--- src/rtl/nco_capture_pkg.sv ---
// Shared types, widths and the memory word packing for the NCO capture controller.
package nco_capture_pkg;

   typedef enum logic [1:0] {
      IDLE      = 2'd0,
      WAIT_LOCK = 2'd1,
      CAPTURE   = 2'd2,
      DONE      = 2'd3
   } state_t;

   localparam int ADDR_W_DEF = 14;
   localparam int SMP_W_DEF  = 36;
   localparam int MEM_W_DEF  = 64;
   localparam int DEC_W_DEF  = 8;
   localparam int SEQ_W      = 16;
   localparam int PAD_W      = MEM_W_DEF - SEQ_W - SMP_W_DEF;

   // Memory word layout: sequence stamp on top, zero pad, raw sample at the bottom.
   function automatic logic [MEM_W_DEF-1:0] pack_wdata(input logic [SEQ_W-1:0] seq,
                                                       input logic [SMP_W_DEF-1:0] smp);
      return {seq, {PAD_W{1'b0}}, smp};
   endfunction

endpackage

--- src/rtl/nco_decimator.sv ---
// Decimation counter: accepts one valid sample, then skips the next i_decim valid samples.
module nco_decimator #(
   parameter int DEC_W = 8
) (
   input  logic             i_clk,
   input  logic             i_rst_n,
   input  logic             i_valid,
   input  logic [DEC_W-1:0] i_decim,
   input  logic             i_clear,
   input  logic             i_enable,
   output logic             o_accept
);

   localparam logic [DEC_W-1:0] ONE = 1;

   logic [DEC_W-1:0] r_cnt;

   // Count every valid sample seen while enabled, wrapping after i_decim.
   always_ff @(posedge i_clk) begin
      if (!i_rst_n) begin
         r_cnt <= '0;
      end else if (i_clear) begin
         r_cnt <= '0;
      end else if (i_enable && i_valid) begin
         r_cnt <= (r_cnt == i_decim) ? '0 : r_cnt + ONE;
      end
   end

   assign o_accept = i_enable && i_valid && (r_cnt == '0);

endmodule

--- src/rtl/nco_capture_ctrl.sv ---
// Captures decimated, sequence-stamped NCO samples into the on-chip memory's second port.
import nco_capture_pkg::*;

module nco_capture_ctrl #(
   parameter int ADDR_W = ADDR_W_DEF,
   parameter int SMP_W  = SMP_W_DEF,
   parameter int MEM_W  = MEM_W_DEF,
   parameter int DEC_W  = DEC_W_DEF
) (
   input  logic              clk_clk,
   input  logic              reset_reset_n,
   input  logic              start,
   input  logic              stop,
   input  logic              ring_mode,
   input  logic [ADDR_W-1:0] capture_len,
   input  logic [DEC_W-1:0]  decim,
   input  logic              pll_locked,
   input  logic [SMP_W-1:0]  nco_out_data,
   input  logic              nco_out_valid,
   output logic [ADDR_W-1:0] mem_address,
   output logic              mem_chipselect,
   output logic              mem_clken,
   output logic              mem_write,
   output logic [MEM_W-1:0]  mem_writedata,
   output logic [7:0]        mem_byteenable,
   output logic              busy,
   output logic              done,
   output logic              lock_err,
   output logic              wrapped,
   output logic [ADDR_W:0]   words_written
);

   localparam logic [ADDR_W:0]   DEPTH   = {1'b1, {ADDR_W{1'b0}}};
   localparam logic [ADDR_W:0]   ONE_W   = 1;
   localparam logic [ADDR_W-1:0] ONE_A   = 1;
   localparam logic [ADDR_W-1:0] PTR_MAX = '1;
   localparam logic [SEQ_W-1:0]  ONE_S   = 1;

   state_t            r_state;
   state_t            w_next;
   logic              r_ring;
   logic [ADDR_W:0]   r_len;
   logic [DEC_W-1:0]  r_decim;
   logic [ADDR_W-1:0] r_ptr;
   logic [SEQ_W-1:0]  r_seq;
   logic [ADDR_W:0]   r_words;
   logic              r_lock_err;
   logic              r_wrapped;
   logic              r_write;
   logic              r_clken;
   logic [ADDR_W-1:0] r_addr;
   logic [MEM_W-1:0]  r_wdata;
   logic              w_start_ok;
   logic              w_cap_en;
   logic              w_accept;
   logic              w_last;

   assign w_start_ok = ((r_state == IDLE) || (r_state == DONE)) && start && !stop;
   assign w_cap_en   = (r_state == CAPTURE) && !stop && pll_locked;
   assign w_last     = !r_ring && (r_words == (r_len - ONE_W));

   nco_decimator #(.DEC_W(DEC_W)) u_decim (
      .i_clk    (clk_clk),
      .i_rst_n  (reset_reset_n),
      .i_valid  (nco_out_valid),
      .i_decim  (r_decim),
      .i_clear  (w_start_ok),
      .i_enable (w_cap_en),
      .o_accept (w_accept)
   );

   // State register.
   always_ff @(posedge clk_clk) begin
      if (!reset_reset_n) begin
         r_state <= IDLE;
      end else begin
         r_state <= w_next;
      end
   end

   // Next state; the last single-shot accept moves to DONE on the edge that registers its write.
   always_comb begin
      w_next = r_state;
      case (r_state)
         IDLE, DONE: begin
            if (w_start_ok) w_next = WAIT_LOCK;
         end
         WAIT_LOCK: begin
            if (stop)            w_next = DONE;
            else if (pll_locked) w_next = CAPTURE;
         end
         CAPTURE: begin
            if (stop || !pll_locked)    w_next = DONE;
            else if (w_accept && w_last) w_next = DONE;
         end
         default: w_next = IDLE;
      endcase
   end

   // Capture configuration, pointers, status flags and the registered memory write port.
   always_ff @(posedge clk_clk) begin
      if (!reset_reset_n) begin
         r_ring     <= 1'b0;
         r_len      <= '0;
         r_decim    <= '0;
         r_ptr      <= '0;
         r_seq      <= '0;
         r_words    <= '0;
         r_lock_err <= 1'b0;
         r_wrapped  <= 1'b0;
         r_write    <= 1'b0;
         r_clken    <= 1'b0;
         r_addr     <= '0;
         r_wdata    <= '0;
      end else begin
         r_clken <= 1'b1;
         r_write <= w_accept;
         if (w_start_ok) begin
            r_ring     <= ring_mode;
            r_len      <= (capture_len == '0) ? DEPTH : {1'b0, capture_len};
            r_decim    <= decim;
            r_ptr      <= '0;
            r_seq      <= '0;
            r_words    <= '0;
            r_lock_err <= 1'b0;
            r_wrapped  <= 1'b0;
         end
         if ((r_state == CAPTURE) && !pll_locked) begin
            r_lock_err <= 1'b1;
         end
         if (w_accept) begin
            r_addr  <= r_ptr;
            r_wdata <= pack_wdata(r_seq, nco_out_data);
            r_ptr   <= r_ptr + ONE_A;
            r_seq   <= r_seq + ONE_S;
            if (r_words != DEPTH) r_words <= r_words + ONE_W;
            if (r_ring && (r_ptr == PTR_MAX)) r_wrapped <= 1'b1;
         end
      end
   end

   assign mem_address    = r_addr;
   assign mem_write      = r_write;
   assign mem_chipselect = r_write;
   assign mem_byteenable = r_write ? 8'hFF : 8'h00;
   assign mem_writedata  = r_wdata;
   assign mem_clken      = r_clken;
   assign busy           = (r_state == WAIT_LOCK) || (r_state == CAPTURE);
   assign done           = (r_state == DONE);
   assign lock_err       = r_lock_err;
   assign wrapped        = r_wrapped;
   assign words_written  = r_words;

endmodule

--- config.mk ---
export PLATFORM = asap7
export DESIGN_NAME = nco_capture_ctrl
export DESIGN_NICKNAME = d
export VERILOG_FILES = /design/src/rtl/nco_capture_pkg.sv /design/src/rtl/nco_decimator.sv /design/src/rtl/nco_capture_ctrl.sv
export SDC_FILE = /design/constraint.sdc
export NUM_CORES = 1
export LEC_CHECK = 0
export ABC_AREA = 1
export BUFFER_PORTS_ARGS = -buffer_cell BUFx2_ASAP7_75t_R
export CORE_MARGIN = 1.2
export CORE_UTILIZATION = 51
export CORNER = BC
export CTS_CLUSTER_DIAMETER = 25
export DETAILED_ROUTE_END_ITERATION = 10
export HOLD_SLACK_MARGIN = 2.0
export PLACE_DENSITY = 0.86
export SLEW_MARGIN = 15
export SYNTH_ARGS = -nofsm -noshare
export SYNTH_HDL_FRONTEND = slang
export SYNTH_SLANG_ARGS = --single-unit
--- constraint.sdc ---
# times in ps, capacitances in fF
create_clock -name clk_clk -period 220 [get_ports clk_clk]
set_clock_uncertainty 5 [all_clocks]
set_input_delay 22 -clock clk_clk [delete_from_list [all_inputs] [get_ports clk_clk]]
set_output_delay 22 -clock clk_clk [all_outputs]
set_load 0.5 [all_outputs]
[Word-level counts from Yosys, hierarchy flattened]
Index checks and enable logic that the tools add are counted.
Storage, ports and cells
  bits in latches: 0
  RAM bits: 0
  word-level logic and storage cells: 76
  memories kept: 0
  bits in registers: 149
  memory bits (read-only): 0
Operators by class
  add/sub/neg operators: 5
  bitwise operators: 1
  muxes and demuxes: 22
  shift operators: 0
  $lt $le $gt $ge: 0
  reduce and logical (&&, ||, !) cells: 24
  multipliers: 0
  eq/ne operators: 10
  div/mod/pow operators: 0
Operators with widths (number)
  $mux W15: 4
  $mux W16: 2
  $mux W14: 2
  $add A16 B1 Y16 const B: 1
  $mux W8: 2
  $add A15 B1 Y15 const B: 1
  $eq A15 B15 Y1: 1
  $ne A15 B15 Y1 const B: 1
  $sub A15 B1 Y15 const B: 1
  $add A14 B1 Y14 const B: 1
  $eq A14 B14 Y1 const B: 1
  $logic_not A14 Y1: 1
  $logic_and A1 B1 Y1: 10
  $mux W2: 5
  $add A8 B1 Y8 const B: 1
  $eq A8 B8 Y1: 1
  $logic_not A8 Y1: 1
  $mux W1: 6
  $ne A3 B3 Y1 const B: 2
  $pmux W2 S3: 1
  $eq A2 B2 Y1 const B: 2
  $reduce_bool A2 Y1: 2
  $reduce_or A2 Y1: 2
  $logic_not A1 Y1: 3
  other kinds (6): 8

[Depth between registers and ports, before layout]
  word-level depth: 9
  depth in mapped cells: 14
  mapped depth without buffers: 13

[Cells and area by module]
A second synthesis with hierarchy kept.
Unflattened totals
  cells, all modules: 934
  area, all modules: 114.001 um2
Modules (own cells, without submodules)
  nco_capture_ctrl: instances 1, seq. area each 41.116 um2, cells each 876, area each 106.011 um2
  nco_decimator: instances 1, seq. area each 2.333 um2, cells each 58, area each 7.990 um2

[Worst setup path after synthesis]
No wires, ideal clock.
  path kind: reg2reg
  start: register r_len[1]
  end: register r_state[0]
  library setup time: 14.2 ps
  data required time: 200.8 ps
  clock period less this slack: 228.7 ps
  path slack: -8.7 ps
  stages on the path, launching flop included: 12
  data arrival time: 209.6 ps
  cell sequence: DFFHQNx1 > NAND2x2 > NOR2x2 > NAND2x2 > NOR2x1 > XOR2x2 > OAI21x1 > NOR3x1 > NAND2x1 > OAI21x1 > NAND3x1 > AOI21x1
On the way
  word-level cells in the longest chain between the ends: 6
RTL lines
  from (decl): line nco_capture_ctrl.sv:42  | logic [ADDR_W:0] r_len;
  from (signal assigned): line nco_capture_ctrl.sv:120  | r_len <= (capture_len == '0) ? DEPTH : {1'b0, capture_len};
  $sub A15 B1 Y15: line nco_capture_ctrl.sv:60  | assign w_last = !r_ring && (r_words == (r_len - ONE_W));
  $eq A15 B15 Y1: line nco_capture_ctrl.sv:60
  $logic_and A1 B1 Y1: line nco_capture_ctrl.sv:60
  $logic_and A1 B1 Y1: line nco_capture_ctrl.sv:94  | else if (w_accept && w_last) w_next = DONE;
  $ne A3 B3 Y1 (no source line)
  $reduce_and A3 Y1 (no source line)
  to (signal assigned): line nco_capture_ctrl.sv:77  | r_state <= w_next;
  to (decl): line nco_capture_ctrl.sv:39  | state_t r_state;
No other way between the ends.
A chain may end at the register's enable or synchronous reset.

[Final worst setup path]
  start: register r_len[0]
  end: register r_state[0]
Same word-level chain as after synthesis.

==> results.py <==
metrics = {
    "synth": {
        "yosys_warning_total": 1,
        "synth.distinct_cells": 36,
        "synth.avg_cell_area_um2": 0.123,
        "synth_seq_area_share_pct": 39.1,
        "synth_cells": 904,
        "synth.ff_latch_count": 149,
        "synth.cell_area_um2": 111,
    },
    "setup_path": {
        "cp_data_required_time_ps": 266,
        "regToRegEndpoint": "r_state[0]",
        "critical_path_maximum_fanout": 4,
        "cp-end-kind": "register",
        "worstSetupStartpointType": "register",
        "timing.reg2reg.setup_slack_ps": -16,
        "worst-r2r-cell-count": 14,
        "critical_path.reg2reg.startpoint": "r_len[0]",
        "critical_path_class": "register to register",
        "worstPathArrival_ps": 281,
    },
    "run": {
        "max-cap-violations": 0,
    },
    "status": {
        "run_status": "finished, violations left",
        "violations": "setup timing",
    },
    "power_and_ir_drop": {
        "power_density_nw_per_um2": 23500,
        "portion_of_total_power_attributed_to_the_clock_network_pct": 33.4,
        "finalPower_mw": 3.53,
        "seq_power_share_pct": 33.4,
        "combPwrFrac_pct": 33.2,
        "vdd.ir_drop.worst_v": 0.00783,
        "intPower_mw": 2.44,
        "p_leak_nw": 103,
        "power.switching_fraction_pct": 31.0,
        "p_sw_mw": 1.09,
    },
    "sta": {
        "hold_ws_ps": 3.10,
        "max_slew.worst_pin.slew_ps": 119,
        "rsz0062_at_grt": "true",
        "timing_hold_violations_final": 0,
        "finalSetupViolCount": 5,
        "finalCritPeriodShare_pct": 107,
        "max_slew_violations": 0,
        "final_period_minus_worst_setup_slack_ps": 236,
        "final.setup.worst_slack_ps": -15.6,
        "max_freq_mhz": 4240,
        "slew_headroom_pct": 62.7,
    },
    "place": {
        "place.detailed.hpwl_um": 1700,
        "dpl-instance-area_um2": 128,
        "routability_driven_placement_congestion_ratio": 0.561,
        "port_buffers": 160,
        "place.detailed.instances": 1190,
    },
    "hold_path": {
        "hold_path_startpoint": "nco_out_data[6]",
        "whs_endpoint": "mem_writedata[6]",
        "hold_class": "input pin to register",
        "worst_hold_path.num_cells": 5,
    },
    "clocking": {
        "cts_buffer_depth": 2,
        "tritoncts": "built",
        "clk_transition_reported_paths_ps": 14,
        "clock_latency_ps": 63,
        "cts_root_buf": "BUFx4",
        "deepest_level_of_the_cts_h_tree": 4,
        "tritoncts_sink_count": 149,
        "number_of_cts_inserted_buffers": 17,
    },
    "route": {
        "vias": 9269,
        "detailedRoute.firstPassIterationCount": 4,
        "post_drt_wl_per_cell_um": 1.94,
        "detail_route.drc_violations": 0,
        "wire_length_after_detailed_routing_um": 2740,
        "first_iter_violations": 110,
        "detail-route-antenna-nets": 0,
        "post_drt_via_cell_ratio": 6.56,
    },
    "grt": {
        "wire_length_of_the_first_global_routing_pass_um": 4230,
        "first_global_vias": 8812,
        "global_route.overflow_total": 0,
        "grt.total_usage_pct": 10.8,
        "grt_start_max_net_pins": 76,
    },
    "layout": {
        "layout_commonest_cell": "BUFx2",
        "final_cell_mix": "BUFx2 (333), INVx1 (174), DFFHQNx1 (149)",
        "finish.instance_area_um2": 150,
        "flow.area_growth_from_synthesis_pct": 35.2,
        "num_antenna_cells": 0,
        "layout.nets": 1357,
        "fin_cells": 1413,
        "layout-drive-gt1-share_pct": 53.0,
    },
    "floorplanning": {
        "die_area_um2": 294,
        "die_height_um": 17.2,
        "design.core.area_um2": 214,
        "core.rowCount": 54,
        "die_w_um": 17.2,
        "floorplan.io_pins": 173,
        "floorplan.initialDensity_pct": 51.8,
    },
}
-- per-stage QoR --
stage / TNS, ps / worst slack (ps) / util [%]
final: -34.8 / -15.6 / 70.1
after floorplan: -33.0 / -8.75 / -
after global routing: -92.1 / -24.6 / 70.1
after detailed placement: -16.0 / -6.83 / 59.9
after CTS: -12.1 / -6.95 / 69.1
after global placement: -3.26 / -1.75 / 59.9
-- cells by family (layout without fill, tap and decap cells) --
kind of cell | Yosys count | after routing | share of synthesized area, %
flip-flops | 149 | 149 | 39.1
XOR/XNOR | 26 | 26 | 3.76
AND/OR/NAND/NOR | 221 | 221 | 19.9
other | 1 | 12 | 0.0394
buffers and inverters | 246 | 636 | 11.6
AO/OA/AOI/OAI | 261 | 261 | 25.5
-- state kept, by name, summed over array words and instances, names as in the netlist --
signal,flops
mem_writedata,52
r_seq,16
r_len,15
words_written,15
mem_address,14
r_ptr,14
r_decim,8
u_decim.r_cnt,8
r_state,2
lock_err,1
mem_chipselect,1
mem_clken,1
r_ring,1
wrapped,1
-- cell type report --
| type | count | area, um2 |
|---|---|---|
| clock inverters | 9 | 1.72 |
| tie cells | 12 | 0.525 |
| clock buffers | 23 | 5.15 |
| well taps | 108 | 3.15 |
| fillers | 858 | 64.0 |
| multi-input cells | 508 | 55.3 |
| flip-flops and latches | 149 | 43.4 |
| inverters | 182 | 8.08 |
| repair buffers | 422 | 32.7 |
-- power groups by stage --
| stage | clock [mW] | sequential (mW) | combinational [mW] |
|---|---|---|---|
| after floorplan | 0 | 1.22 | 0.738 |
| after global placement | 0 | 1.21 | 0.952 |
| after detailed placement | 0 | 1.21 | 0.963 |
| after CTS | 1.18 | 1.18 | 1.09 |
| after global routing | 1.21 | 1.18 | 1.22 |
| final | 1.18 | 1.18 | 1.17 |
-- critical path, stage by stage, from the launching register on --
cell      delay (ps)
DFFHQNx1          45
NAND2x2           18
BUFx6f            17
BUFx3             13
BUFx3             11
OAI21x1            7
NAND2x1           10
XOR2x2            23
NAND3x1           14
INVx1             11
NAND2x1           10
NOR2x1            10
AOI21x1           10
OAI21x1            9
AOI21x1            8
-- synth_stat cells --
master    count  share of area [%]
AO22x1       23                2.7
XNOR2x2      11                1.6
OR4x1         4               0.37
NAND2x1      68                5.4
AO32x1       17                1.8
NAND2x2       6               0.79
AOI22x1       5               0.66
BUFx2        58                3.8
OAI21x1      15                1.6
OR5x1         1               0.11
OA21x2      140                 13
AND3x4        2               0.37
NAND3x1       9                1.3
AOI211x1      3               0.47
NOR2x1       55                4.3
INVx2         4               0.21
NOR2x2        9                1.2
AND3x1       22                1.7
OA211x2      10                1.1
DFFHQNx1    149                 39
TIELOx1       1              0.039
AND4x1        9               0.83
XOR2x2       15                2.2
AND5x1        1               0.11
OR3x1         2               0.16
AND2x4        3               0.39
AND3x2        2               0.18
BUFx3         4               0.32
INVx1       178                7.0
AOI21x1      23                2.4
AO21x1       25                2.0
NOR3x2        1               0.26
BUFx6f        2               0.26
AND4x2        1               0.11
NOR3x1        5               0.72
AND2x2       21                1.7
-- worst max path at each step --
stage	endpoint	cells past startpoint	slack (ps)	start
floorplan	r_state[0]	11	-9	r_len[1]
global placement	r_state[0]	12	-2	r_len[0]
detailed placement	r_state[0]	12	-7	r_len[5]
CTS	r_state[0]	11	-7	r_len[1]
global route	r_state[0]	14	-25	r_len[0]
finish	r_state[0]	14	-16	r_len[0]
-- per-layer routing --
metal / vias to the layer above / track usage, % / share of wire, % / wire (um)
M7: - / 0 / 0 / 0
M6: 0 / 0 / 0 / 0
M5: 0 / 3.10 / 3.7 / 101
M4: 122 / 3.23 / 9.9 / 271
M3: 617 / 23.7 / 53 / 1440
M2: 4879 / 22.1 / 34 / 925
M1: 3651 / - / - / -
-- timing repair --
action / in CTS / in global routing
setup buffers: 7 / 11
hold endpoints to repair: 73 / 5
resized for setup: 1 / 15
setup endpoints to repair: 4 / 78
hold buffers: 168 / 5
pin swaps: 6 / 20
Power figures use the tool's default switching activity.
